This design was run with a modified .lib file in place of the original IHP SG13G2 PDK's. Gate delays, capacitances and power were changed (see the excerpt below), so these are not the results of the original IHP SG13G2. The PDK's .lef, .gds and wire RC files are unchanged.

### config.mk
export PLATFORM = ihp-sg13g2
export DESIGN_NAME = mode_counter_selector_flat
export DESIGN_NICKNAME = d
export VERILOG_FILES = /design/src/rtl/mode_selector_pkg.sv /design/src/rtl/mode_counter_selector_if.sv /design/src/rtl/mode_step_unit.sv /design/src/rtl/mode_counter_selector.sv /design/src/flat_wrapper.sv
export SDC_FILE = /design/constraint.sdc
export NUM_CORES = 1
export LEC_CHECK = 0
export BUFFER_PORTS_ARGS = -buffer_cell sg13g2_buf_2
export CAP_MARGIN = 40
export CORE_MARGIN = 24
export CORE_UTILIZATION = 54
export CTS_CLUSTER_SIZE = 4
export DETAILED_ROUTE_END_ITERATION = 16
export GPL_ROUTABILITY_DRIVEN = 0
export LIB_FILES = /design/modified/sg13g2_stdcell_typ_1p20V_25C.lib
export PLACE_DENSITY = 0.79
export RECOVER_POWER = 100
export REMOVE_ABC_BUFFERS = 1
export SLEW_MARGIN = 20
export SYNTH_ARGS = -nofsm -noshare
export SYNTH_HDL_FRONTEND = slang
export SYNTH_HIERARCHICAL = 1
export SYNTH_SLANG_ARGS = --single-unit
### constraint.sdc
create_clock -name clk -period 2.45 [get_ports clk]
set_input_delay 0.1225 -clock clk [delete_from_list [all_inputs] [get_ports clk]]
set_output_delay 0.1225 -clock clk [all_outputs]
set_load 0.02 [all_outputs]
### src/rtl/mode_selector_pkg.sv
// Shared types for the mode-selected counter.
//   mode_e  : requested/active counting mode
//   state_e : control FSM states
//   to_mode : maps a raw mode code onto mode_e, reserved codes become MODE_OFF
package mode_selector_pkg;

    localparam int unsigned MODE_W  = 3;
    localparam int unsigned STATE_W = 2;

    typedef enum logic [MODE_W-1:0] {
        MODE_OFF    = 3'd0,
        MODE_UP     = 3'd1,
        MODE_DOWN   = 3'd2,
        MODE_BOUNCE = 3'd3,
        MODE_CONST  = 3'd4
    } mode_e;

    typedef enum logic [STATE_W-1:0] {
        ST_IDLE   = 2'd0,
        ST_SWITCH = 2'd1,
        ST_RUN    = 2'd2
    } state_e;

    // Reserved codes 5-7 behave exactly like OFF.
    function automatic mode_e to_mode(input logic [MODE_W-1:0] raw);
        case (raw)
            MODE_W'(1): return MODE_UP;
            MODE_W'(2): return MODE_DOWN;
            MODE_W'(3): return MODE_BOUNCE;
            MODE_W'(4): return MODE_CONST;
            default:    return MODE_OFF;
        endcase
    endfunction

endpackage

### src/rtl/mode_counter_selector_if.sv
// Mode request handshake plus data stream of the mode-selected counter.
//   mode/mode_valid/mode_ready : mode change request handshake
//   en                         : count enable
//   max_val/const_val          : endpoint and constant value
//   data/data_valid/wrap       : counter output, valid flag, endpoint pulse
// master = the block driving requests, slave = the counter.
interface mode_counter_selector_if
    import mode_selector_pkg::*;
#(
    parameter int unsigned WIDTH = 8
);
    logic [MODE_W-1:0] mode;
    logic              mode_valid;
    logic              mode_ready;
    logic              en;
    logic [WIDTH-1:0]  max_val;
    logic [WIDTH-1:0]  const_val;
    logic [WIDTH-1:0]  data;
    logic              data_valid;
    logic              wrap;

    modport master (
        output mode, mode_valid, en, max_val, const_val,
        input  mode_ready, data, data_valid, wrap
    );

    modport slave (
        input  mode, mode_valid, en, max_val, const_val,
        output mode_ready, data, data_valid, wrap
    );
endinterface

### src/rtl/mode_step_unit.sv
// Combinational next-count logic for one enabled RUN cycle.
//   i_count, i_dir, i_max_val, i_mode : current count, direction/park flag, endpoint, mode
//   o_next_count_c, o_next_dir_c      : count and flag after the step
//   o_hit_c                           : count leaves (or first parks on) an endpoint
// i_dir is the sweep direction in BOUNCE (1 = down). In UP/DOWN it marks that the
// count is parked on its endpoint, so a saturating counter pulses only once.
module mode_step_unit
    import mode_selector_pkg::*;
#(
    parameter int unsigned WIDTH = 8,
    parameter bit          WRAP  = 1'b1
) (
    input  logic [WIDTH-1:0] i_count,
    input  logic             i_dir,
    input  logic [WIDTH-1:0] i_max_val,
    input  mode_e            i_mode,
    output logic [WIDTH-1:0] o_next_count_c,
    output logic             o_next_dir_c,
    output logic             o_hit_c
);

    always_comb begin
        o_next_count_c = i_count;
        o_next_dir_c   = i_dir;
        o_hit_c        = 1'b0;
        case (i_mode)
            MODE_UP: begin
                if (i_count < i_max_val) begin
                    o_next_count_c = i_count + WIDTH'(1);
                    o_next_dir_c   = 1'b0;
                end else if (WRAP) begin
                    o_next_count_c = '0;
                    o_next_dir_c   = 1'b0;
                    o_hit_c        = 1'b1;
                end else begin
                    o_next_count_c = i_max_val;
                    o_next_dir_c   = 1'b1;
                    o_hit_c        = !i_dir;
                end
            end
            MODE_DOWN: begin
                // A lowered endpoint pulls the count straight down to it.
                if (i_count > i_max_val) begin
                    o_next_count_c = i_max_val;
                    o_next_dir_c   = 1'b0;
                end else if (i_count != '0) begin
                    o_next_count_c = i_count - WIDTH'(1);
                    o_next_dir_c   = 1'b0;
                end else if (WRAP) begin
                    o_next_count_c = i_max_val;
                    o_next_dir_c   = 1'b0;
                    o_hit_c        = 1'b1;
                end else begin
                    o_next_count_c = '0;
                    o_next_dir_c   = 1'b1;
                    o_hit_c        = !i_dir;
                end
            end
            MODE_BOUNCE: begin
                // Turn at the endpoint by stepping past it, so each endpoint shows once.
                if (!i_dir) begin
                    if (i_count >= i_max_val) begin
                        if (i_max_val == '0) begin
                            o_next_count_c = '0;
                        end else begin
                            o_next_count_c = i_max_val - WIDTH'(1);
                            o_next_dir_c   = 1'b1;
                            o_hit_c        = 1'b1;
                        end
                    end else begin
                        o_next_count_c = i_count + WIDTH'(1);
                    end
                end else begin
                    if (i_count == '0) begin
                        if (i_max_val != '0) begin
                            o_next_count_c = WIDTH'(1);
                            o_next_dir_c   = 1'b0;
                            o_hit_c        = 1'b1;
                        end
                    end else begin
                        o_next_count_c = i_count - WIDTH'(1);
                    end
                end
            end
            default: begin
                o_next_count_c = i_count;
            end
        endcase
    end

endmodule

### src/rtl/mode_counter_selector.sv
// Mode-selected data source: one count register run as OFF/UP/DOWN/BOUNCE/CONST.
//   clk  : clock, all logic on posedge
//   xrst : asynchronous active-low reset
//   bus  : slave side of mode_counter_selector_if (request handshake, en,
//          max_val, const_val in; data, data_valid, wrap, mode_ready out)
// A mode change passes through a one-cycle SWITCH state where data holds and
// the new start value is loaded, so the output never shows a partial step.
module mode_counter_selector
    import mode_selector_pkg::*;
#(
    parameter int unsigned WIDTH = 8,
    parameter bit          WRAP  = 1'b1
) (
    input  logic                          clk,
    input  logic                          xrst,
    mode_counter_selector_if.slave        bus
);

    state_e           r_state;
    state_e           w_state_nxt;
    mode_e            r_cur_mode;
    mode_e            w_mode_nxt;
    logic [WIDTH-1:0] r_count;
    logic [WIDTH-1:0] w_count_nxt;
    logic             r_dir;
    logic             w_dir_nxt;
    logic             r_wrap;
    logic             w_wrap_nxt;
    logic             r_data_valid;
    logic             r_mode_ready;
    logic             w_accept;

    logic [WIDTH-1:0] w_step_count;
    logic             w_step_dir;
    logic             w_step_hit;

    mode_step_unit #(
        .WIDTH (WIDTH),
        .WRAP  (WRAP)
    ) u_step (
        .i_count        (r_count),
        .i_dir          (r_dir),
        .i_max_val      (bus.max_val),
        .i_mode         (r_cur_mode),
        .o_next_count_c (w_step_count),
        .o_next_dir_c   (w_step_dir),
        .o_hit_c        (w_step_hit)
    );

    // Next-state and next-register values.
    always_comb begin
        w_state_nxt = r_state;
        w_mode_nxt  = r_cur_mode;
        w_count_nxt = r_count;
        w_dir_nxt   = r_dir;
        w_wrap_nxt  = 1'b0;
        w_accept    = bus.mode_valid && r_mode_ready;

        case (r_state)
            ST_IDLE: begin
                if (w_accept) begin
                    w_state_nxt = ST_SWITCH;
                    w_mode_nxt  = to_mode(bus.mode);
                end
            end
            ST_SWITCH: begin
                w_dir_nxt = 1'b0;
                case (r_cur_mode)
                    MODE_DOWN:  w_count_nxt = bus.max_val;
                    MODE_CONST: w_count_nxt = bus.const_val;
                    default:    w_count_nxt = '0;
                endcase
                w_state_nxt = (r_cur_mode == MODE_OFF) ? ST_IDLE : ST_RUN;
            end
            ST_RUN: begin
                w_wrap_nxt = bus.en && w_step_hit;
                // An accepted request freezes the count; SWITCH then loads the new start.
                if (w_accept) begin
                    w_state_nxt = ST_SWITCH;
                    w_mode_nxt  = to_mode(bus.mode);
                end else if (bus.en) begin
                    w_count_nxt = w_step_count;
                    w_dir_nxt   = w_step_dir;
                end
            end
            default: begin
                w_state_nxt = ST_IDLE;
            end
        endcase
    end

    // State and output registers.
    always_ff @(posedge clk or negedge xrst) begin
        if (!xrst) begin
            r_state      <= ST_IDLE;
            r_cur_mode   <= MODE_OFF;
            r_count      <= '0;
            r_dir        <= 1'b0;
            r_wrap       <= 1'b0;
            r_data_valid <= 1'b0;
            r_mode_ready <= 1'b1;
        end else begin
            r_state      <= w_state_nxt;
            r_cur_mode   <= w_mode_nxt;
            r_count      <= w_count_nxt;
            r_dir        <= w_dir_nxt;
            r_wrap       <= w_wrap_nxt;
            r_data_valid <= (w_state_nxt == ST_RUN);
            r_mode_ready <= (w_state_nxt != ST_SWITCH);
        end
    end

    assign bus.data       = r_count;
    assign bus.data_valid = r_data_valid;
    assign bus.wrap       = r_wrap;
    assign bus.mode_ready = r_mode_ready;

endmodule

### src/flat_wrapper.sv
// flat-port wrapper written by rule: the top's interface ports become plain ports
module mode_counter_selector_flat import mode_selector_pkg::*;
#(
    parameter int unsigned WIDTH = 8,
    parameter bit          WRAP  = 1'b1
)
  (clk, xrst, bus_mode, bus_mode_valid, bus_en, bus_max_val, bus_const_val, bus_mode_ready, bus_data, bus_data_valid, bus_wrap);
  mode_counter_selector_if #(.WIDTH(WIDTH)) bus_i ();
  input  logic clk;
  input  logic xrst;
  input wire logic [$bits(bus_i.mode)-1:0] bus_mode;
  input wire logic [$bits(bus_i.mode_valid)-1:0] bus_mode_valid;
  input wire logic [$bits(bus_i.en)-1:0] bus_en;
  input wire logic [$bits(bus_i.max_val)-1:0] bus_max_val;
  input wire logic [$bits(bus_i.const_val)-1:0] bus_const_val;
  output wire logic [$bits(bus_i.mode_ready)-1:0] bus_mode_ready;
  output wire logic [$bits(bus_i.data)-1:0] bus_data;
  output wire logic [$bits(bus_i.data_valid)-1:0] bus_data_valid;
  output wire logic [$bits(bus_i.wrap)-1:0] bus_wrap;
  assign bus_i.mode = bus_mode;
  assign bus_i.mode_valid = bus_mode_valid;
  assign bus_i.en = bus_en;
  assign bus_i.max_val = bus_max_val;
  assign bus_i.const_val = bus_const_val;
  assign bus_mode_ready = bus_i.mode_ready;
  assign bus_data = bus_i.data;
  assign bus_data_valid = bus_i.data_valid;
  assign bus_wrap = bus_i.wrap;
  mode_counter_selector #(.WIDTH(WIDTH), .WRAP(WRAP)) u_core (.clk(clk), .xrst(xrst), .bus(bus_i));
endmodule
### ihp-sg13g2_excerpts/config.mk
# Some lines of ihp-sg13g2/config.mk
# The design's config.mk overrides what is set with ?=.
export DONT_USE_CELLS += \
sg13g2_lgcp_1 \
sg13g2_sighold \
sg13g2_slgcp_1 \
sg13g2_dfrbp_2
export CORE_MARGIN ?= 17.5
export PLACE_DENSITY ?= 0.65
export MIN_ROUTING_LAYER    ?= Metal2
export MAX_ROUTING_LAYER    ?= Metal5
### ihp-sg13g2_excerpts/tech.lef
# Some lines of ihp-sg13g2/lef/sg13g2_tech.lef
LAYER Metal2
  TYPE ROUTING ;
  DIRECTION VERTICAL ;
  PITCH 0.48 ;
  WIDTH 0.20 ;
END Metal2
LAYER Metal3
  TYPE ROUTING ;
  DIRECTION HORIZONTAL ;
  PITCH 0.42 ;
  WIDTH 0.20 ;
END Metal3
LAYER Metal4
  TYPE ROUTING ;
  DIRECTION VERTICAL ;
  PITCH 0.48 ;
  WIDTH 0.20 ;
END Metal4
LAYER Metal5
  TYPE ROUTING ;
  DIRECTION HORIZONTAL ;
  PITCH 0.42 ;
  WIDTH 0.20 ;
END Metal5
# Some lines of ihp-sg13g2/lef/sg13g2_stdcell.lef
SITE CoreSite
  CLASS CORE ;
  SIZE 0.48 BY 3.78 ;
END CoreSite
### ihp-sg13g2_excerpts/setRC.tcl
# Some lines of ihp-sg13g2/setRC.tcl
# kohm/um and pF/um, for estimates until the routed wires are extracted.
set_layer_rc -layer Metal2 -resistance 2.53519E-03 -capacitance 1.69121E-04
set_layer_rc -layer Metal3 -resistance 1.54329E-03 -capacitance 1.82832E-04
set_layer_rc -layer Metal4 -resistance 6.31424E-04 -capacitance 1.66454E-04
set_layer_rc -layer Metal5 -resistance 6.84051E-04 -capacitance 8.57431E-05
set_wire_rc -signal -resistance 2.07259E-03 -capacitance 1.73072E-04
set_wire_rc -clock -resistance 2.48603E-03 -capacitance 1.44812E-04
### ihp-sg13g2_excerpts/modified/cells.lib
/* modified .lib (not the original values) */
/* An excerpt, not the whole library; the values are the modified ones that the flow read. Cells:
   for some kinds of gate, the type with the most total area after synthesis of the first run. Some
   cells of the worst setup path after layout of the first run are included. Delay tables are given
   for some arcs of that path, cut to the rows and columns near its slews and loads. Of an arc's
   conditions, only those that set its delay on the path are kept. The other tables are samples, cut
   to their first index points. Everything else is left out. */
/* /design/modified/sg13g2_stdcell_typ_1p20V_25C.lib (modified) */
library (sg13g2_stdcell_typ_1p20V_25C) {
  delay_model : table_lookup;
  capacitive_load_unit (1,pf);
  leakage_power_unit : "1pW";
  time_unit : "1ns";
  voltage_unit : "1V";
  nom_voltage : 1.2;
  power_lut_template (POWER_7x7ds1) {
    variable_1 : input_transition_time;
    variable_2 : total_output_net_capacitance;
  }
  lu_table_template (TIMING_DELAY_7x7ds1) {
    variable_1 : input_net_transition;
    variable_2 : total_output_net_capacitance;
  }
  power_lut_template (passive_POWER_7x1ds1) {
    variable_1 : input_transition_time;
  }
  cell (sg13g2_a221oi_1) {
    area : 14.5152;
    cell_leakage_power : 93.135;
    pin (Y) {
      direction : "output";
      function : "!((A1*A2)+(B1*B2)+C1)";
      max_capacitance : 0.3;
      internal_power () {
        related_pin : "C1";
        rise_power (POWER_7x7ds1) {
          index_1 ("0.0186, 0.0966, 0.174");
          index_2 ("0.001, 0.0234, 0.039");
          values ( \
            "0.0032629, 0.00353647, 0.00353739", \
            "0.00313745, 0.00332724, 0.00335752", \
            "0.0032553, 0.00333157, 0.00330542" \
          );
        }
      }
    }
    pin (A1) {
      direction : "input";
      capacitance : 0.00272923;
      rise_capacitance : 0.00270595;
      fall_capacitance : 0.0027525;
    }
    pin (A2) {
      direction : "input";
      capacitance : 0.00276227;
      rise_capacitance : 0.0028067;
      fall_capacitance : 0.00271785;
    }
    pin (B1) {
      direction : "input";
      capacitance : 0.00269057;
      rise_capacitance : 0.00268291;
      fall_capacitance : 0.00269822;
    }
    pin (B2) {
      direction : "input";
      capacitance : 0.00277894;
      rise_capacitance : 0.00283843;
      fall_capacitance : 0.00271946;
    }
    pin (C1) {
      direction : "input";
      capacitance : 0.00262743;
      rise_capacitance : 0.0026987;
      fall_capacitance : 0.00255616;
    }
  }
  cell (sg13g2_a22oi_1) {
    area : 10.8486;
    pin (Y) {
      direction : "output";
      function : "!((A1*A2)+(B1*B2))";
      max_capacitance : 0.3;
      timing () {
        related_pin : "A2";
        timing_sense : negative_unate;
        timing_type : combinational;
        when : "(A1 * B1)";
        cell_fall (TIMING_DELAY_7x7ds1) {
          index_1 ("0.0186, 0.0966");
          index_2 ("0.001, 0.0234");
          values ( \
            "0.0512852, 0.151953", \
            "0.0832854, 0.191525" \
          );
        }
      }
    }
    pin (A1) {
      direction : "input";
      capacitance : 0.00285532;
      rise_capacitance : 0.00283412;
      fall_capacitance : 0.00287652;
    }
    pin (A2) {
      direction : "input";
      capacitance : 0.00284803;
      rise_capacitance : 0.0028953;
      fall_capacitance : 0.00280078;
    }
    pin (B1) {
      direction : "input";
      capacitance : 0.00279484;
      rise_capacitance : 0.00292105;
      fall_capacitance : 0.00266864;
    }
    pin (B2) {
      direction : "input";
      capacitance : 0.00277416;
      rise_capacitance : 0.00283249;
      fall_capacitance : 0.00271584;
    }
  }
  cell (sg13g2_and3_1) {
    area : 12.7008;
    pin (X) {
      direction : "output";
      function : "(A*B*C)";
      max_capacitance : 0.3;
      timing () {
        related_pin : "A";
        timing_sense : positive_unate;
        timing_type : combinational;
        cell_rise (TIMING_DELAY_7x7ds1) {
          index_1 ("0.0186, 0.0966, 0.174");
          index_2 ("0.001, 0.0234, 0.039");
          values ( \
            "0.166316, 0.30619, 0.387521", \
            "0.225145, 0.365963, 0.447828", \
            "0.267971, 0.411629, 0.493534" \
          );
        }
      }
    }
    pin (A) {
      direction : "input";
      capacitance : 0.00202858;
      rise_capacitance : 0.00202288;
      fall_capacitance : 0.00203426;
    }
    pin (B) {
      direction : "input";
      capacitance : 0.00201153;
      rise_capacitance : 0.00204522;
      fall_capacitance : 0.00197783;
    }
    pin (C) {
      direction : "input";
      capacitance : 0.00201798;
      rise_capacitance : 0.00206129;
      fall_capacitance : 0.00197468;
    }
  }
  cell (sg13g2_and4_1) {
    area : 14.5152;
    cell_leakage_power : 69.8781;
    pin (X) {
      direction : "output";
      function : "(A*B*C*D)";
      max_capacitance : 0.3;
    }
    pin (A) {
      direction : "input";
      capacitance : 0.00189582;
      rise_capacitance : 0.00188512;
      fall_capacitance : 0.00190651;
    }
    pin (B) {
      direction : "input";
      capacitance : 0.00199663;
      rise_capacitance : 0.00202421;
      fall_capacitance : 0.00196905;
    }
    pin (C) {
      direction : "input";
      capacitance : 0.00199295;
      rise_capacitance : 0.00202798;
      fall_capacitance : 0.00195793;
    }
    pin (D) {
      direction : "input";
      capacitance : 0.00199932;
      rise_capacitance : 0.0020419;
      fall_capacitance : 0.00195674;
    }
  }
  cell (sg13g2_buf_1) {
    area : 7.2576;
    cell_leakage_power : 67.2934;
    pin (X) {
      direction : "output";
      function : "A";
      max_capacitance : 0.3;
    }
    pin (A) {
      direction : "input";
      capacitance : 0.00178808;
      rise_capacitance : 0.00181126;
      fall_capacitance : 0.0017649;
    }
  }
  cell (sg13g2_buf_2) {
    area : 9.072;
    pin (X) {
      direction : "output";
      function : "A";
      max_capacitance : 0.6;
      timing () {
        related_pin : "A";
        timing_sense : positive_unate;
        timing_type : combinational;
        cell_rise (TIMING_DELAY_7x7ds1) {
          index_1 ("0.0966, 0.174, 0.3294, 0.6408");
          index_2 ("0.001, 0.0468");
          values ( \
            "0.103794, 0.182843", \
            "0.130684, 0.211376", \
            "0.169599, 0.254986", \
            "0.22304, 0.319401" \
          );
        }
      }
    }
    pin (A) {
      direction : "input";
      capacitance : 0.00206922;
      rise_capacitance : 0.00210377;
      fall_capacitance : 0.00203466;
    }
  }
  cell (sg13g2_dfrbpq_1) {
    area : 48.9888;
    cell_leakage_power : 382.887;
    pin (Q) {
      direction : "output";
      function : "IQ";
      max_capacitance : 0.3;
    }
    pin (CLK) {
      direction : "input";
      capacitance : 0.00207726;
      rise_capacitance : 0.00222701;
      fall_capacitance : 0.00190255;
      internal_power () {
        rise_power (passive_POWER_7x1ds1) {
          index_1 ("0.0186, 0.0966, 0.174");
          values ( \
            "0.00916884, 0.00884821, 0.00887013" \
          );
        }
      }
    }
    pin (D) {
      direction : "input";
      capacitance : 0.00106471;
      rise_capacitance : 0.00105715;
      fall_capacitance : 0.00107229;
    }
    pin (RESET_B) {
      direction : "input";
      capacitance : 0.00381499;
      rise_capacitance : 0.00382244;
      fall_capacitance : 0.00380879;
    }
    ff (IQ,IQN) {
      clear : "RESET_B'";
      clocked_on : "CLK";
      next_state : "D";
    }
  }
  cell (sg13g2_dfrbpq_2) {
    area : 50.8032;
    pin (Q) {
      direction : "output";
      function : "IQ";
      max_capacitance : 0.6;
      timing () {
        related_pin : "CLK";
        timing_sense : non_unate;
        timing_type : rising_edge;
        cell_fall (TIMING_DELAY_7x7ds1) {
          index_1 ("0.0186, 0.0966");
          index_2 ("0.001, 0.0468");
          values ( \
            "0.250194, 0.343754", \
            "0.306559, 0.400011" \
          );
        }
      }
    }
    pin (CLK) {
      direction : "input";
      capacitance : 0.00208429;
      rise_capacitance : 0.0022343;
      fall_capacitance : 0.00190928;
    }
    pin (D) {
      direction : "input";
      capacitance : 0.00106746;
      rise_capacitance : 0.00106;
      fall_capacitance : 0.00107493;
    }
    pin (RESET_B) {
      direction : "input";
      capacitance : 0.00384804;
      rise_capacitance : 0.00385581;
      fall_capacitance : 0.00384157;
    }
    ff (IQ,IQN) {
      clear : "RESET_B'";
      clocked_on : "CLK";
      next_state : "D";
    }
  }
  cell (sg13g2_inv_1) {
    area : 5.4432;
    cell_leakage_power : 32.1316;
    pin (Y) {
      direction : "output";
      function : "!(A)";
      max_capacitance : 0.3;
      timing () {
        related_pin : "A";
        timing_sense : negative_unate;
        timing_type : combinational;
        cell_rise (TIMING_DELAY_7x7ds1) {
          index_1 ("0.0186, 0.0966, 0.174");
          index_2 ("0.001, 0.0234");
          values ( \
            "0.0277623, 0.114611", \
            "0.0537751, 0.171962", \
            "0.0667701, 0.217391" \
          );
        }
      }
    }
    pin (A) {
      direction : "input";
      capacitance : 0.00194987;
      rise_capacitance : 0.00198506;
      fall_capacitance : 0.00191468;
    }
  }
  cell (sg13g2_mux2_1) {
    area : 18.144;
    cell_leakage_power : 182.291;
    pin (X) {
      direction : "output";
      function : "(!S*A0)+(S*A1)";
      max_capacitance : 0.3;
      timing () {
        related_pin : "A0";
        timing_sense : positive_unate;
        timing_type : combinational;
        cell_rise (TIMING_DELAY_7x7ds1) {
          index_1 ("0.0186, 0.0966, 0.174");
          index_2 ("0.001, 0.0234, 0.039");
          values ( \
            "0.118199, 0.223855, 0.290267", \
            "0.171331, 0.277485, 0.344041", \
            "0.207488, 0.314977, 0.381748" \
          );
        }
      }
    }
    pin (A0) {
      direction : "input";
      capacitance : 0.00222444;
      rise_capacitance : 0.00225841;
      fall_capacitance : 0.00219046;
    }
    pin (A1) {
      direction : "input";
      capacitance : 0.00230769;
      rise_capacitance : 0.00234152;
      fall_capacitance : 0.00227386;
    }
    pin (S) {
      direction : "input";
      capacitance : 0.00404025;
      rise_capacitance : 0.00407727;
      fall_capacitance : 0.00400322;
    }
  }
  cell (sg13g2_nand3_1) {
    area : 9.072;
    cell_leakage_power : 61.0294;
    pin (Y) {
      direction : "output";
      function : "!(A*B*C)";
      max_capacitance : 0.3;
      timing () {
        related_pin : "A";
        timing_sense : negative_unate;
        timing_type : combinational;
        cell_rise (TIMING_DELAY_7x7ds1) {
          index_1 ("0.0186, 0.0966, 0.174");
          index_2 ("0.001, 0.0234, 0.039");
          values ( \
            "0.0435516, 0.151958, 0.225464", \
            "0.0838001, 0.225026, 0.300895", \
            "0.103772, 0.283089, 0.367701" \
          );
        }
      }
    }
    pin (A) {
      direction : "input";
      capacitance : 0.0024766;
      rise_capacitance : 0.00250754;
      fall_capacitance : 0.00244567;
    }
    pin (B) {
      direction : "input";
      capacitance : 0.00258816;
      rise_capacitance : 0.00267882;
      fall_capacitance : 0.0024975;
    }
    pin (C) {
      direction : "input";
      capacitance : 0.00256209;
      rise_capacitance : 0.00266621;
      fall_capacitance : 0.00245796;
    }
  }
  cell (sg13g2_nor2_1) {
    area : 7.2576;
    cell_leakage_power : 56.388;
    pin (Y) {
      direction : "output";
      function : "!(A+B)";
      max_capacitance : 0.3;
    }
    pin (A) {
      direction : "input";
      capacitance : 0.00288865;
      rise_capacitance : 0.00286157;
      fall_capacitance : 0.00291572;
    }
    pin (B) {
      direction : "input";
      capacitance : 0.00277311;
      rise_capacitance : 0.00284313;
      fall_capacitance : 0.00270307;
    }
  }
  cell (sg13g2_nor3_2) {
    area : 16.3296;
    pin (Y) {
      direction : "output";
      function : "!(A+B+C)";
      max_capacitance : 0.6;
      timing () {
        related_pin : "A";
        timing_sense : negative_unate;
        timing_type : combinational;
        cell_rise (TIMING_DELAY_7x7ds1) {
          index_1 ("0.0186, 0.0966, 0.174");
          index_2 ("0.001, 0.0468");
          values ( \
            "0.134055, 0.527065", \
            "0.18219, 0.579592", \
            "0.210768, 0.621327" \
          );
        }
      }
    }
    pin (A) {
      direction : "input";
      capacitance : 0.00547171;
      rise_capacitance : 0.00540921;
      fall_capacitance : 0.0055342;
    }
    pin (B) {
      direction : "input";
      capacitance : 0.00546421;
      rise_capacitance : 0.00546264;
      fall_capacitance : 0.00546577;
    }
    pin (C) {
      direction : "input";
      capacitance : 0.00529326;
      rise_capacitance : 0.00545599;
      fall_capacitance : 0.00513051;
    }
  }
  cell (sg13g2_o21ai_1) {
    area : 9.072;
    cell_leakage_power : 100.046;
    pin (Y) {
      direction : "output";
      function : "!((A1+A2)*B1)";
      max_capacitance : 0.3;
      timing () {
        related_pin : "A2";
        timing_sense : negative_unate;
        timing_type : combinational;
        cell_fall (TIMING_DELAY_7x7ds1) {
          index_1 ("0.0966, 0.174");
          index_2 ("0.001, 0.0234");
          values ( \
            "0.0900945, 0.242987", \
            "0.108391, 0.284619" \
          );
        }
      }
      internal_power () {
        related_pin : "B1";
        rise_power (POWER_7x7ds1) {
          index_1 ("0.0186, 0.0966, 0.174");
          index_2 ("0.001, 0.0234");
          values ( \
            "0.00160531, 0.00209212", \
            "0.00145993, 0.00186839", \
            "0.00160048, 0.00173127" \
          );
        }
      }
    }
    pin (A1) {
      direction : "input";
      capacitance : 0.00225894;
      rise_capacitance : 0.002321;
      fall_capacitance : 0.00219688;
    }
    pin (A2) {
      direction : "input";
      capacitance : 0.0022382;
      rise_capacitance : 0.00236345;
      fall_capacitance : 0.00211295;
    }
    pin (B1) {
      direction : "input";
      capacitance : 0.00215045;
      rise_capacitance : 0.00221075;
      fall_capacitance : 0.00209016;
    }
  }
  cell (sg13g2_or3_1) {
    area : 12.7008;
    cell_leakage_power : 85.3461;
    pin (X) {
      direction : "output";
      function : "(A+B+C)";
      max_capacitance : 0.3;
    }
    pin (A) {
      direction : "input";
      capacitance : 0.00194567;
      rise_capacitance : 0.00195361;
      fall_capacitance : 0.00193775;
    }
    pin (B) {
      direction : "input";
      capacitance : 0.00189572;
      rise_capacitance : 0.00192328;
      fall_capacitance : 0.00186816;
    }
    pin (C) {
      direction : "input";
      capacitance : 0.00180231;
      rise_capacitance : 0.00187454;
      fall_capacitance : 0.00173009;
    }
  }
  cell (sg13g2_or4_1) {
    area : 14.5152;
    pin (X) {
      direction : "output";
      function : "(A+B+C+D)";
      max_capacitance : 0.3;
      timing () {
        related_pin : "B";
        timing_sense : positive_unate;
        timing_type : combinational;
        cell_fall (TIMING_DELAY_7x7ds1) {
          index_1 ("0.0186, 0.0966, 0.174");
          index_2 ("0.001, 0.0234");
          values ( \
            "0.322759, 0.477499", \
            "0.369975, 0.524995", \
            "0.405229, 0.561335" \
          );
        }
      }
    }
    pin (A) {
      direction : "input";
      capacitance : 0.00194089;
      rise_capacitance : 0.00195076;
      fall_capacitance : 0.00193101;
    }
    pin (B) {
      direction : "input";
      capacitance : 0.00187286;
      rise_capacitance : 0.00189919;
      fall_capacitance : 0.00184654;
    }
    pin (C) {
      direction : "input";
      capacitance : 0.00184829;
      rise_capacitance : 0.00188653;
      fall_capacitance : 0.00181007;
    }
    pin (D) {
      direction : "input";
      capacitance : 0.00178672;
      rise_capacitance : 0.00186493;
      fall_capacitance : 0.00170851;
    }
  }
  cell (sg13g2_xnor2_1) {
    area : 14.5152;
    cell_leakage_power : 83.7498;
    pin (Y) {
      direction : "output";
      function : "!(A^B)";
      max_capacitance : 0.3;
    }
    pin (A) {
      direction : "input";
      capacitance : 0.00579044;
      rise_capacitance : 0.00582463;
      fall_capacitance : 0.00575626;
    }
    pin (B) {
      direction : "input";
      capacitance : 0.00524096;
      rise_capacitance : 0.0052629;
      fall_capacitance : 0.00521902;
    }
  }
  cell (sg13g2_xor2_1) {
    area : 14.5152;
    pin (X) {
      direction : "output";
      function : "(A^B)";
      max_capacitance : 0.3;
      timing () {
        related_pin : "B";
        timing_sense : positive_unate;
        timing_type : combinational;
        when : "!A";
        cell_fall (TIMING_DELAY_7x7ds1) {
          index_1 ("0.0186, 0.0966");
          index_2 ("0.001, 0.0234");
          values ( \
            "0.149784, 0.262471", \
            "0.207529, 0.322888" \
          );
        }
      }
    }
    pin (A) {
      direction : "input";
      capacitance : 0.00591763;
      rise_capacitance : 0.00598806;
      fall_capacitance : 0.00584719;
    }
    pin (B) {
      direction : "input";
      capacitance : 0.00528968;
      rise_capacitance : 0.00537327;
      fall_capacitance : 0.00520608;
    }
  }
}
(results with the modified .lib)
After elaboration in Yosys (flattened, before gate mapping):

Cells that the tools add are included.
W data, S select, Z words.

* memories kept: 0
* register bits after elaboration: 17
* output and inout bits: 11
* bits of input ports: 23
* bits in read-only memories: 0
* memory bits (writable): 0
* logic and storage cells: 78
* bits in latches: 0

* add/subtract/negate cells: 3
* multiply operators: 0
* div/mod/pow operators: 0
* eq/ne operators: 17
* shift operators: 0
* bitwise gates (word level): 0
* multiplexer cells: 34
* reduce and logical (&&, ||, !) cells: 14
* order comparisons: 3

Operators with widths (number)
* $mux W8: 10
* $pmux W8 S2: 2
* $pmux W8 S3: 1
* $logic_not A8 Y1: 2
* $reduce_bool A8 Y1: 2
* $sub A8 B1 Y8 const B: 2
* $mux W1: 14
* $eq A3 B2 Y1 const B: 4
* $pmux W3 S4: 1
* $add A8 B1 Y8 const B: 1
* $ge A8 B8 Y1: 1
* $gt A8 B8 Y1: 1
* $lt A8 B8 Y1: 1
* $eq A3 B1 Y1 const B: 2
* $eq A3 B3 Y1 const B: 2
* $ne A5 B5 Y1 const B: 1
* $reduce_and A5 Y1: 1
* $eq A2 B2 Y1 const B: 2
* $mux W2: 2
* $ne A2 B2 Y1 const B: 2
* $ne A4 B4 Y1 const B: 1
* $pmux W1 S2: 2
* $pmux W2 S2: 1
* $reduce_and A4 Y1: 1
* 10 further kinds: 12

Logic depth before layout (Yosys ltp):

Gate-level depths: netlist of the first run.

* depth after elaboration: 8
* mapped depth: 12
* mapped depth without buffers: 9

Hierarchy:

Netlist of the first run, hierarchy kept.

By module, submodules not included
* mode_step_unit: area an instance 2271.3 sq um, seq. area each 0.0 sq um, cells an instance 221, times used 1
* mode_counter_selector: area an instance 1418.9 sq um, seq. area each 783.8 sq um, cells an instance 79, times used 1

Worst setup path before layout of the first run:

Ideal clock, no wire load.

* path kind: register to register
* start: reg u_core.r_count[2] (netlist: u_core/bus.data[2])
* end: reg u_core.r_count[2] (netlist: u_core/bus.data[2])
* path buffers: 2
* arrival time: 2251 ps
* clock period less this slack: 2446 ps
* required time: 2255 ps
* stages on the path, launching flop included: 12
* setup time: 195 ps
* slack: 4 ps
* cell sequence: dfrbpq_1 > buf_16 > or4_1 > buf_4 > nor4_2 > or4_1 > a22oi_1 > and4_1 > nor3_2 > o21ai_1 > a21oi_1 > o21ai_1

* longest elaborated chain between the ends: 7
* elaborated cells on any way between the ends: 19
* those cells by class: 2 x add/sub; 3 x order compare; 1 x eq/ne; 10 x mux; 3 x reduce/logical

Ends and longest elaborated chain
* start, declared: line mode_counter_selector.sv:23 `logic [WIDTH-1:0] r_count;`
* start signal, assigned: line mode_counter_selector.sv:105 `r_count <= w_count_nxt;`
* $add A8 B1 Y8, or another cell as far along: line mode_step_unit.sv:29, mode_step_unit.sv:71
* $mux W8 (on tied branches): line mode_step_unit.sv:62, mode_step_unit.sv:46, mode_step_unit.sv:74
* $mux W8 (on tied branches): line mode_step_unit.sv:61, mode_step_unit.sv:43
* $pmux W8 S3 *: line mode_step_unit.sv:26 `case (i_mode)`
* net u_core.w_step_count[2]: line mode_counter_selector.sv:33 `logic [WIDTH-1:0] w_step_count;`
* $mux W8 *: line mode_counter_selector.sv:81 `end else if (bus.en) begin`
* $mux W8 *: line mode_counter_selector.sv:78 `if (w_accept) begin`
* $pmux W8 S2 *: line mode_counter_selector.sv:59 `case (r_state)`

Mark *: on every way through the listed nets, which the timed path passes. The rest lies on a longest branch. The select of a mux whose other input is x is not followed.
A chain may end at the register's enable or synchronous reset.

Worst setup path after layout of the first run:

* start: reg u_core.r_count[4] (netlist: u_core/bus.data[4])
* end: reg u_core.r_count[0] (netlist: u_core/bus.data[0])

* longest elaborated chain between the ends: 7
* elaborated cells on any way between the ends: 17
* those cells by class: 3 x order compare; 1 x eq/ne; 10 x mux; 3 x reduce/logical

Ends and longest elaborated chain
* $ge A8 B8 Y1, or another cell as far along: line mode_step_unit.sv:62 `if (i_count >= i_max_val) begin`
* $mux W8 (on tied branches): line mode_step_unit.sv:62, mode_step_unit.sv:46, mode_step_unit.sv:74
* $mux W8 (on tied branches): line mode_step_unit.sv:61, mode_step_unit.sv:43
* $pmux W8 S3 *: line mode_step_unit.sv:26
* net u_core.w_step_count[0]: line mode_counter_selector.sv:33
* $mux W8 *: line mode_counter_selector.sv:81
* $mux W8 *: line mode_counter_selector.sv:78
* $pmux W8 S2 *: line mode_counter_selector.sv:59

Marks and branches as above.

The excerpt's cells in the synthesized netlist of the first run:

Cells by type
* dfrbpq_1: number 16, total area 783.8 sq um
* o21ai_1: number 39, total area 353.8 sq um
* a221oi_1: number 18, total area 261.3 sq um
* nand3_1: number 21, total area 190.5 sq um
* xnor2_1: number 10, total area 145.2 sq um
* nor2_1: number 18, total area 130.6 sq um
* inv_1: number 18, total area 98.0 sq um
* nor3_2: number 6, total area 98.0 sq um
* buf_1: number 12, total area 87.1 sq um
* a22oi_1: number 8, total area 86.8 sq um
* and4_1: number 5, total area 72.6 sq um
* buf_2: number 8, total area 72.6 sq um
* mux2_1: number 4, total area 72.6 sq um
* xor2_1: number 5, total area 72.6 sq um
* and3_1: number 5, total area 63.5 sq um
* or3_1: number 4, total area 50.8 sq um
* or4_1: number 3, total area 43.5 sq um
* types not in the excerpt (18): number 100, total area 1007.0 sq um
* total: number 300, total area 3690.2 sq um

Cell delays on the worst setup path of the routed design of the first run:

With extracted wires. A load is pins plus wire; the timer also models wire resistance, so a delay can differ from the table's value at that load.

* path kind: register to register
* clock arrival at the launching flip-flop: 0.1954 ns

Arcs
* dfrbpq_2: pins CLK -> Q, edge in and out rise -> fall, input wire delay 0.0000 ns, slew at the input 0.0359 ns, fanout 2, output load 0.0132 pF, cell delay 0.2875 ns, output arrival 0.4828 ns
* xor2_1: pins B -> X, edge in and out fall -> fall, input wire delay 0.0001 ns, slew at the input 0.0500 ns, fanout 1, output load 0.0082 pF, cell delay 0.2097 ns, output arrival 0.6927 ns
* nor3_2: pins A -> Y, edge in and out fall -> rise, input wire delay 0.0001 ns, slew at the input 0.1314 ns, fanout 1, output load 0.0082 pF, cell delay 0.2588 ns, output arrival 0.9516 ns
* buf_2: pins A -> X, edge in and out rise -> rise, input wire delay 0.0002 ns, slew at the input 0.1955 ns, fanout 2, output load 0.0183 pF, cell delay 0.1665 ns, output arrival 1.1183 ns
* and3_1: pins A -> X, edge in and out rise -> rise, input wire delay 0.0006 ns, slew at the input 0.0586 ns, fanout 1, output load 0.0052 pF, cell delay 0.2228 ns, output arrival 1.3416 ns
* a22oi_1: pins A2 -> Y, edge in and out rise -> fall, input wire delay 0.0000 ns, slew at the input 0.0739 ns, fanout 3, output load 0.0116 pF, cell delay 0.1241 ns, output arrival 1.4657 ns
* buf_1: pins A -> X, edge in and out fall -> fall, input wire delay 0.0001 ns, slew at the input 0.1169 ns, fanout 1, output load 0.0034 pF, cell delay 0.1074 ns, output arrival 1.5732 ns
* o21ai_1: pins A1 -> Y, edge in and out fall -> rise, input wire delay 0.0000 ns, slew at the input 0.0268 ns, fanout 1, output load 0.0032 pF, cell delay 0.1232 ns, output arrival 1.6964 ns
* buf_2: pins A -> X, edge in and out rise -> rise, input wire delay 0.0000 ns, slew at the input 0.1088 ns, fanout 3, output load 0.0195 pF, cell delay 0.1399 ns, output arrival 1.8363 ns
* o21ai_1: pins A1 -> Y, edge in and out rise -> fall, input wire delay 0.0005 ns, slew at the input 0.0579 ns, fanout 1, output load 0.0040 pF, cell delay 0.1055 ns, output arrival 1.9423 ns
* or4_1: pins B -> X, edge in and out fall -> fall, input wire delay 0.0000 ns, slew at the input 0.0668 ns, fanout 1, output load 0.0039 pF, cell delay 0.3720 ns, output arrival 2.3143 ns
* a21oi_1: pins A1 -> Y, edge in and out fall -> rise, input wire delay 0.0000 ns, slew at the input 0.0788 ns, fanout 1, output load 0.0036 pF, cell delay 0.0876 ns, output arrival 2.4019 ns
* o21ai_1: pins A2 -> Y, edge in and out rise -> fall, input wire delay 0.0000 ns, slew at the input 0.1014 ns, fanout 1, output load 0.0056 pF, cell delay 0.1230 ns, output arrival 2.5250 ns

* arrival time: 2.5250 ns
* required time: 2.4553 ns
* slack: -0.0697 ns

(results with the modified .lib)
==> results.md, run 1 <==
* Post-Place Setup Slack at -0.04151 ns
* Final clock skew at 0.01266 ns
* CP max stage cell: or4_1
* CTS tree: built
* Port buffer count at 33
* Clock Latency Late Sink at 0.21 ns
* Vias in the first global route at 2438
* Worst EP required at 2.46 ns
* Core ar. at about 0.0066 mm²
* Max-cap violations at 0
* Crit path capture type: register
* Final nets at 409
* Combinational share of power at ~64%
* Drt drc at 0
* Max Clk Rate at 396.9 MHz
* DP HPWL at ~8100 µm
* PD cells at roughly 340 mW/mm²
* Root Driver: buf_4
* Final setup violation count at 6
* Worst Hold Class: primary input to register
* Cell Area, Synth at 0.003690 mm²
* Reg2reg start: u_core/bus.data[4]$_DFFE_PN0P_
* Grt total ovfl at 0
* Total number of yosys warnings at 5
* Pin count of the biggest net entering global routing at 9
* Fill cell count at 367
* Initial antenna violation count at 0
* Final Core Density at 66.81%
* # H-tree levels at 2
* Top_reg_cell synth: dfrbpq_1
* Synthesis-stage register bit count at 16
* Hold buffer count at cts at 0
* Synth area leader: dfrbpq_1
* Arrival @ worst endpoint at 2.53 ns
* Sw power at a little under 0.7 mW
* Synth top area share at 21.24%
* Crit Reg-Reg Endpoint: u_core/bus.data[0]$_DFFE_PN0P_
* Die height at 130.7 µm
* Status: finished with violations
* Num rows at 21
* Via density per instance at 6.935
* Global-route usage over all layers at approximately 7.7%
* CTS Buf Count at 5
* Max-fanout violation count at 0
* Die Wd at 130.7 µm
* Failing checks: negative setup slack
* Pint at 0.7799 mW
* Final Hold Vio Count at 0
* Part of the power in registers at between 20 and 30%
* Number of vias in the routed layout at 2663
* Slew @ Worst Pin at 0.6533 ns
* Worst stage delay on the critical path at 0.37 ns
* Clk buf depth at 2
* Critical-path cell list: xor2_1 -> nor3_2 -> buf_2 -> and3_1 -> a22oi_1 -> buf_1 -> o21ai_1 -> buf_2 -> o21ai_1 -> or4_1 -> a21oi_1 -> o21ai_1
* First element of the critical path: u_core/bus.data[4]$_DFFE_PN0P_
* Starting Density at between 50% and 60%
* Net switching fraction of the power at 47.11%
* Final WS setup at -0.06974 ns
* Initial DRT Pass Iterations at 5
* Clock sinks at 16
* Die Area at 0.01707 mm²
* Final period utilization at 102.8%
* Routed Antenna Nets at 0
* R2R cell count at 12
* Iter 0 DRT Violations at 327
* Syn avg cell area at 12.30 µm²
* Top post-synthesis cells by area: dfrbpq_1, o21ai_1, a221oi_1
* CTS clock-pin slew for the worst setup and hold paths at 0.05 ns
* Worst setup SP type: register
* R2R Setup Slk at -0.07 ns
* Register area share after synthesis at about a fifth
* First-pass GRT wire length at 15440 µm
* Netlist cell types at 35
* Io pins at 34
* Area Growth Syn to Fin at 18.63%
* Worst vdd ir at 0.003531 V
* Tapcell Cnt at 0
* Post-layout min period at 2.520 ns
* Crit path to: u_core/bus.data[0]$_DFFE_PN0P_
* Ratio of cells with drive above 1 in the final layout at 17.45%
* Critical path peak fanout at 3
* Worst Path Class, Setup: register to register
* Final WL at 10090 µm
* ANT cells at 0
* Cell mode on critical path: o21ai_1
* Clock share of power at 7.3%
* Max-slew headroom at 73.95%
* Max-slew violations at 0
* Routed len/inst at 26.28 µm
* Pleak at 124.0 nW
* RSZ-0062 raised after global routing: yes
* Synth Instances at 300
## worst max-delay path, delay by kind of cell (launching register included)
kind,cells,cell delay (ns)
AND/OR/NAND/NOR,3,0.85
buffers and inverters,3,0.42
AO/OA/AOI/OAI,5,0.56
XOR/XNOR,1,0.21
flip-flops,1,0.29
## worst min path at each step
stage,slack (ns),from,depth (start not counted),to
finish,0.18,bus_en,2,u_core/bus.wrap$_DFF_PN0_
global route,0.18,bus_mode[1],3,u_core/r_cur_mode[1]$_DFFE_PN0P_
CTS,0.18,xrst,1,u_core/bus.data[7]$_DFFE_PN0P_
detailed placement,0.39,xrst,1,u_core/bus.data[7]$_DFFE_PN0P_
global placement,0.37,bus_mode[1],3,u_core/r_cur_mode[1]$_DFFE_PN0P_
floorplan,0.27,xrst,0,u_core/bus.data[0]$_DFFE_PN0P_
## layout by cell type, fill, tap and decap left out, types with 3 or more instances in the layout
master,instances
a21oi_1,18
a221oi_1,18
a22oi_1,8
and2_1,4
and3_1,4
and4_1,4
buf_1,65
buf_2,35
buf_4,8
dfrbpq_1,11
dfrbpq_2,5
inv_1,17
mux2_1,4
nand2_1,15
nand2b_1,18
nand3_1,21
nand3b_1,6
nor2_1,17
nor2_2,3
nor2b_1,9
nor3_1,8
nor3_2,8
o21ai_1,39
or2_1,4
or3_1,4
or4_1,3
xnor2_1,10
xor2_1,5
## flip-flops by register name, summed over array words and instances, names as in the netlist
signal                 count
u_core/bus.wrap            1
u_core/bus.data_valid      1
u_core/bus.data            8
u_core/r_cur_mode          3
u_core/r_dir               1
u_core/r_state             1
u_core/bus.mode_ready      1
## layer usage
metal	track usage, %	routed length [µm]	up-vias	share of wire [%]
Metal1	-	-	1256	-
Metal2	21.31	5126	1220	51
Metal3	10.64	3934	185	39
Metal4	0.1858	987	2	9.8
Metal5	0	45	-	0.45
## power by group through the flow
| stage | Clock, mW | Combinational (mW) | Sequential [mW] |
|---|---|---|---|
| global route | 0.115 | 1.04 | 0.430 |
| finish | 0.107 | 0.944 | 0.423 |
| global placement | 0 | 0.852 | 0.417 |
| floorplan | 0 | 0.452 | 0.501 |
| CTS | 0.104 | 0.879 | 0.416 |
| detailed placement | 0 | 0.865 | 0.419 |
## per-stage QoR
step / std cells / hold WS [ns] / area (µm²) / total power, mW / TNS (ns)
4_1_cts: 377 / 0.1763 / 4277 / 1.399 / -0.05764
3_5_place_dp: 367 / 0.3859 / 4155 / 1.284 / -0.1105
3_3_place_gp: 367 / 0.3741 / 4155 / 1.269 / 0
6_report: 384 / 0.1782 / 4378 / 1.475 / -0.1433
2_1_floorplan: 275 / 0.2680 / 3418 / 0.9522 / -3.460
5_1_grt: 384 / 0.1842 / 4378 / 1.587 / -1.148
## cells in the mapped netlist (all sizes together), types with 5 or more instances
| library cell | instances |
|---|---|
| a21oi | 18 |
| a221oi | 18 |
| a22oi | 8 |
| and3 | 5 |
| and4 | 5 |
| buf | 25 |
| dfrbpq | 16 |
| inv | 18 |
| nand2 | 16 |
| nand2b | 18 |
| nand3 | 21 |
| nand3b | 6 |
| nor2 | 20 |
| nor2b | 11 |
| nor3 | 16 |
| o21ai | 39 |
| xnor2 | 10 |
| xor2 | 5 |
## cell type report
class | instances | area [µm²] | area share [%]
Sequential cell | 16 | 792.9 | 18.11
Timing Repair Buffer | 104 | 856.4 | 19.56
Multi-Input combinational cell | 241 | 2556 | 58.39
Clock buffer | 5 | 72.58 | 1.658
Inverter | 18 | 99.79 | 2.279
## cells by family after synthesis
family,synth area share (%)
buffers and inverters,10.03
AOI/OAI and AO/OA,24.13
and+or+nand+nor,36.73
DFF,21.24
xor gates and xnor gates,5.900
muxes,1.967
## what timing repair did
action / 4_1_cts / 5_1_grt
setup endpoints to repair: 7 / 9
setup buffers: 5 / 10
pin swaps: 3 / 17
resized for setup: 4 / 17
(Power assumes the default switching activity.)
==> inputs of run 2 (changes only) <==
Settings changed: CORE_UTILIZATION 54 to 55, PLACE_DENSITY 0.79 to 0.77.
Clock period 2.45 ns to 2.85 ns, I/O delays scaled along.
(results with the modified .lib)
==> results.md, run 2 (synthesis results as in run 1) <==
* Clk buf depth at 2
* Metal3 WL at 3865 µm
* Die Area at between 0.015 and 0.02 mm²
* Ratio of cells with drive above 1 in the final layout at 11.20%
* Max-slew headroom at 75.42%
* Most frequent cells in the layout: buf_1, o21ai_1, buf_2
* Max-fanout violation count at 0
* Tapcell Cnt at 0
* Worst Hold Class: primary input to register
* Die Wd at 129.9 µm
* Io pins at 34
* CTS Buf Count at 5
* Final WL at 9342 µm
* Worst EP required at 2.79 ns
* CTS clock-pin slew for the worst setup and hold paths at 0.04 ns
* Grt total ovfl at 0
* Post-route insts no fill at 357
* Initial antenna violation count at 0
* Clock sinks at 16
* Total Neg Setup Slack at 0 ns
* Area Growth Syn to Fin at 10.96%
* Number of vias in the routed layout at 2472
* DP HPWL at 7586 µm
* Max-cap violations at 0
* # H-tree levels at 2
* Final setup violation count at 0
* Worst vdd ir at just over 0.002 V
* Drt drc at 0
* PD cells at 291.2 mW/mm²
* Pin count of the biggest net entering global routing at 9
* Root Driver: buf_4
* Die height at 129.9 µm
* Iter 0 DRT Violations at 238
* Starting Density at 56.97%
* Pwr Total at 1.193 mW
* Placed instance area at 0.004010 mm²
* Final clock skew at 0.009939 ns
* Vias in the first global route at between 2000 and 2500
* Status: finished, final reports clean
* Final Core Density at 63.22%
* Crit path capture type: register
* Routed Antenna Nets at 0
* Global-route usage over all layers at under 10%
* Commonest non-fill, non-tap cell in the layout: buf_1
* Hold buffer count at cts at 0
* First-pass GRT wire length at around 15000 µm
* Num rows at 21
* Max Clk Rate at 370.2 MHz
* ANT cells at 0
* Initial DRT Pass Iterations at 4
* Metal2 Wirelength at 4725 µm
* Post-layout min period at 2.701 ns
* Non-Filler Cell Area, Final at 0.004095 mm²
* Final period utilization at between 90% and 100%
* Final nets at about 380
* Clock Latency Late Sink at 0.20 ns
* Core ar. at approximately 0.0065 mm²
* Worst Path Class, Setup: register to register
* DP Cell Count at ~350
* Final Hold Vio Count at 0
* Pleak at 130.1 nW
* Critical path peak fanout at 6
* CTS tree: built
* Worst setup SP type: register
* Post-Place Setup Slack at -0.003124 ns
* Arrival @ worst endpoint at between 2 and 3 ns
* Final WS setup at 0.1489 ns
* Routed len/inst at 26.17 µm
* Slew @ Worst Pin at approximately 0.6 ns
* Hold slack at 0.1958 ns
* Via density per instance at slightly below 7
* Port buffer count at 33
* Largest register FFs at 8
* Wire length on Metal4 at roughly 750 µm
* Max-slew violations at 0
[run 2: cell count changes in the layout (fill, tap and decap cells not counted), moves of 3 or more]
cell,change
buf_2,-12
dfrbpq_1,+5
buf_1,-11
dfrbpq_2,-5
buf_4,-3
[run 2: cell type report]
type / instances / area [µm²]
Fill cell: 393 / 2382
Inverter: 18 / 97.98
Timing Repair Buffer: 77 / 600.6
Multi-Input combinational cell: 241 / 2540
Sequential cell: 16 / 783.8
Clock buffer: 5 / 72.58
[run 2: final timing paths]
kind / endpoint / depth (start not counted) / slack, ns / startpoint
max in group asynchronous: u_core/r_cur_mode[1]$_DFFE_PN0P_ / 3 / 2.12 / xrst
min: u_core/bus.wrap$_DFF_PN0_ / 2 / 0.20 / bus_en
max: u_core/bus.data[2]$_DFFE_PN0P_ / 10 / 0.15 / u_core/bus.data[6]$_DFFE_PN0P_
max reg2reg: u_core/bus.data[2]$_DFFE_PN0P_ / 10 / 0.15 / u_core/bus.data[6]$_DFFE_PN0P_
min in group asynchronous: u_core/r_dir$_DFFE_PN0P_ / 1 / 0.25 / xrst
min reg2reg: u_core/bus.data[5]$_DFFE_PN0P_ / 2 / 0.56 / u_core/bus.data[5]$_DFFE_PN0P_
[run 2: where the power goes]
part	internal, mW	total (mW)	switching [mW]
registers	0.321	0.366	0.0449
clock network	0.0454	0.0912	0.0456
logic	0.256	0.735	0.479
total	0.623	1.19	0.569
[run 2: timing repair]
action,in CTS,in global routing
pin swaps,0,6
setup buffers,0,4
setup endpoints to repair,1,5
gates resized for setup,1,1
hold endpoints to repair,0,0
gates cloned,0,0
[run 2: worst max-delay path: stages, from the launching register on]
cell and delay (ns):
dfrbpq_1 0.34, buf_1 0.22, or2_1 0.26, nor4_2 0.16, or4_1 0.40, a22oi_1 0.12
and4_1 0.35, nor3_2 0.12, o21ai_1 0.12, a21oi_1 0.11, o21ai_1 0.26
[run 2: metal layers]
metal | vias up | global-route usage (%) | share of wire, %
Metal1 | 1209 | - | -
Metal2 | 1136 | 20.18 | 51
Metal3 | 127 | 10.63 | 41
Metal4 | 0 | 0 | 8.0
Metal5 | - | 0 | 0
==> inputs of run 3 (changes only) <==
Settings changed: ABC_AREA from default to 1.
(results with the modified .lib)
==> results.md, run 3 <==
* Largest register FFs at 8
* Area Growth Syn to Fin at 13.24%
* Die Area at between 0.015 and 0.02 mm²
* Clk buf depth at 2
* Final setup violation count at 0
* Critical path peak fanout at 5
* Root Driver: buf_4
* Clock Latency Late Sink at 0.20 ns
* DP Cell Count at between 400 and 500
* Total number of yosys warnings at 5
* GRT Max-Usage Layer: Metal2
* Number of vias in the routed layout at around 2400
* Num rows at 20
* Final Core Density at around two thirds
* Metal4 usage at 0.1997%
* DP HPWL at 7176 µm
* Final nets at 443
* Netlist cell types at 26
* PD cells at approximately 290 mW/mm²
* Synth top area share at 21.83%
* Routed len/inst at 20.74 µm
* Routed Antenna Nets at 0
* Top_reg_cell synth: dfrbpq_1
* Most frequent cells in the layout: nand2_1, inv_1, a21oi_1
* RSZ-0062 raised after global routing: no
* Grt total ovfl at 0
* Crit path capture type: register
* Synth area leader: dfrbpq_1
* Metal3 Usage GRT at a little under an eighth
* # H-tree levels at 2
* Hold buffer count at cts at 0
* Status: finished, final reports clean
* Max-slew violations at 0
* Worst vdd ir at 0.006504 V
* Die Wd at 128.8 µm
* R2R cell count at 14
* Starting Density at 58.90%
* Ratio of cells with drive above 1 in the final layout at 13.88%
* Worst EP required at 2.88 ns
* Arrival @ worst endpoint at 2.61 ns
* Placed instance area at 0.003999 mm²
* Pleak at 104.3 nW
* Global-route usage over all layers at under 10%
* Max-slew headroom at 79.50%
* Port buffer count at 33
* Synth top cells by count: nand2_1, a21oi_1, inv_1
* Final WS setup at ~0.27 ns
* Post-route insts no fill at 418
* Max-cap violations at 0
* Commonest non-fill, non-tap cell in the layout: nand2_1
* Die height at 128.8 µm
* Non-Filler Cell Area, Final at about 0.0041 mm²
* Max Clk Rate at 387.8 MHz
* Worst Hold Class: primary input to async pin
* Post-Place Setup Slack at 0.1538 ns
* Register area share after synthesis at 21.83%
* CTS Buf Count at 5
* Final period utilization at between 90% and 100%
* Io pins at 34
* Iter 0 DRT Violations at 108
* Worst setup SP type: primary input
* Initial DRT Pass Iterations at 4
* Max-fanout violation count at 0
* Tapcell Cnt at 0
* Synth Instances at 362
* Vias in the first global route at 2310
* CTS tree: built
* Core ar. at roughly 0.0061 mm²
* Final clock skew at 0.002699 ns
* Final Hold Vio Count at 0
* Metal2 Usage GRT at a little under a fifth
* Pin count of the biggest net entering global routing at 9
* Synthesis-stage register bit count at 16
* Initial antenna violation count at 0
* Top post-synthesis cells by area: dfrbpq_1, a21oi_1, nand2_1
* Slew @ Worst Pin at 0.5140 ns
* Fill cell count at 395
* First-pass GRT wire length at roughly 14000 µm
* Total Neg Setup Slack at 0 ns
* Drt drc at 0
* ANT cells at 0
* Via density per instance at 5.718
* Clock sinks at 16
* Final WL at between 8000 and 9000 µm
* Cell Area, Synth at 0.003591 mm²
* Worst Path Class, Setup: primary input to register
* Syn avg cell area at 9.919 µm²
* Post-layout min period at 2.578 ns
* CTS clock-pin slew for the worst setup and hold paths at roughly 0.040 ns
* Top-count cell post-synth: nand2_1
-- run 3: changes by cell type in the layout (fill, tap and decap cells not counted), moves of 6 or more --
| cell | before | now |
|---|---|---|
| nand2_1 | 15 | 78 |
| inv_1 | 18 | 75 |
| a21oi_1 | 18 | 74 |
| o21ai_1 | 39 | 14 |
| buf_1 | 54 | 34 |
| a221oi_1 | 18 | 0 |
| nand2b_1 | 18 | 3 |
| inv_2 | 0 | 13 |
| nor2b_1 | 10 | 1 |
| nand3b_1 | 6 | 0 |
| nor3_1 | 9 | 3 |
| nor3_2 | 7 | 1 |
-- run 3: through the flow --
step	hold slack (ns)	power, mW
2_1_floorplan	0.2880	0.8445
3_3_place_gp	0.3696	1.083
3_5_place_dp	0.3731	1.088
4_1_cts	0.1625	1.181
5_1_grt	0.1936	1.319
6_report	0.1798	1.197
-- run 3: area by class of cell --
cell class,instances,area (µm²),area share (%)
sequential,16,783.8,19.28
multi-input combinational,249,2212,54.40
clock buffer,5,72.58,1.785
timing repair buffer,57,455.4,11.20
inverter,91,542.5,13.34
-- run 3: logic make-up after synthesis --
family	share of synthesized area (%)
DFF	21.83
xor gates and xnor gates	3.234
AOI/OAI and AO/OA	27.74
buffers and inverters	16.58
and+or+nand+nor	30.62
-- run 3: worst paths after layout --
check / slack [ns] / start / endpoint
max: 0.27 / bus_max_val[0] / u_core/bus.data[0]$_DFFE_PN0P_
min: 0.18 / xrst / u_core/r_cur_mode[2]$_DFFE_PN0P_
max reg2reg: 0.29 / u_core/bus.data[2]$_DFFE_PN0P_ / u_core/bus.data[6]$_DFFE_PN0P_
min reg2reg: 0.50 / u_core/r_cur_mode[0]$_DFFE_PN0P_ / u_core/r_cur_mode[0]$_DFFE_PN0P_
max in group asynchronous: 2.36 / xrst / u_core/bus.data[2]$_DFFE_PN0P_
min in group clk: 0.22 / bus_mode_valid / u_core/bus.data_valid$_DFF_PN0_
-- run 3: routing by layer --
metal | share of wire, % | wire (µm)
Metal5 | 0.13 | 11
Metal3 | 44 | 3851
Metal4 | 4.8 | 413
Metal2 | 51 | 4395
-- run 3: report_power, final --
part | internal [mW] | switching, mW | total [mW]
registers | 0.324 | 0.0472 | 0.371
logic | 0.214 | 0.522 | 0.737
clock network | 0.0454 | 0.0440 | 0.0895
-- run 3: critical path, cell delays in order --
cell and delay (ns):
buf_2 0.10, nor2_2 0.21, nand4_1 0.39, inv_1 0.11
nand2_1 0.19, nor2_1 0.29, a21oi_1 0.25, buf_1 0.18
nand2_1 0.08, a21oi_1 0.08, a21oi_1 0.08, nand2_1 0.13
nor2_1 0.16, a21oi_1 0.07, a21oi_1 0.11, inv_2 0.04
-- run 3: repair_timing --
action / CTS / global route
gates resized for setup: 0 / 1
setup endpoints to repair: 0 / 9
setup buffers: 0 / 2
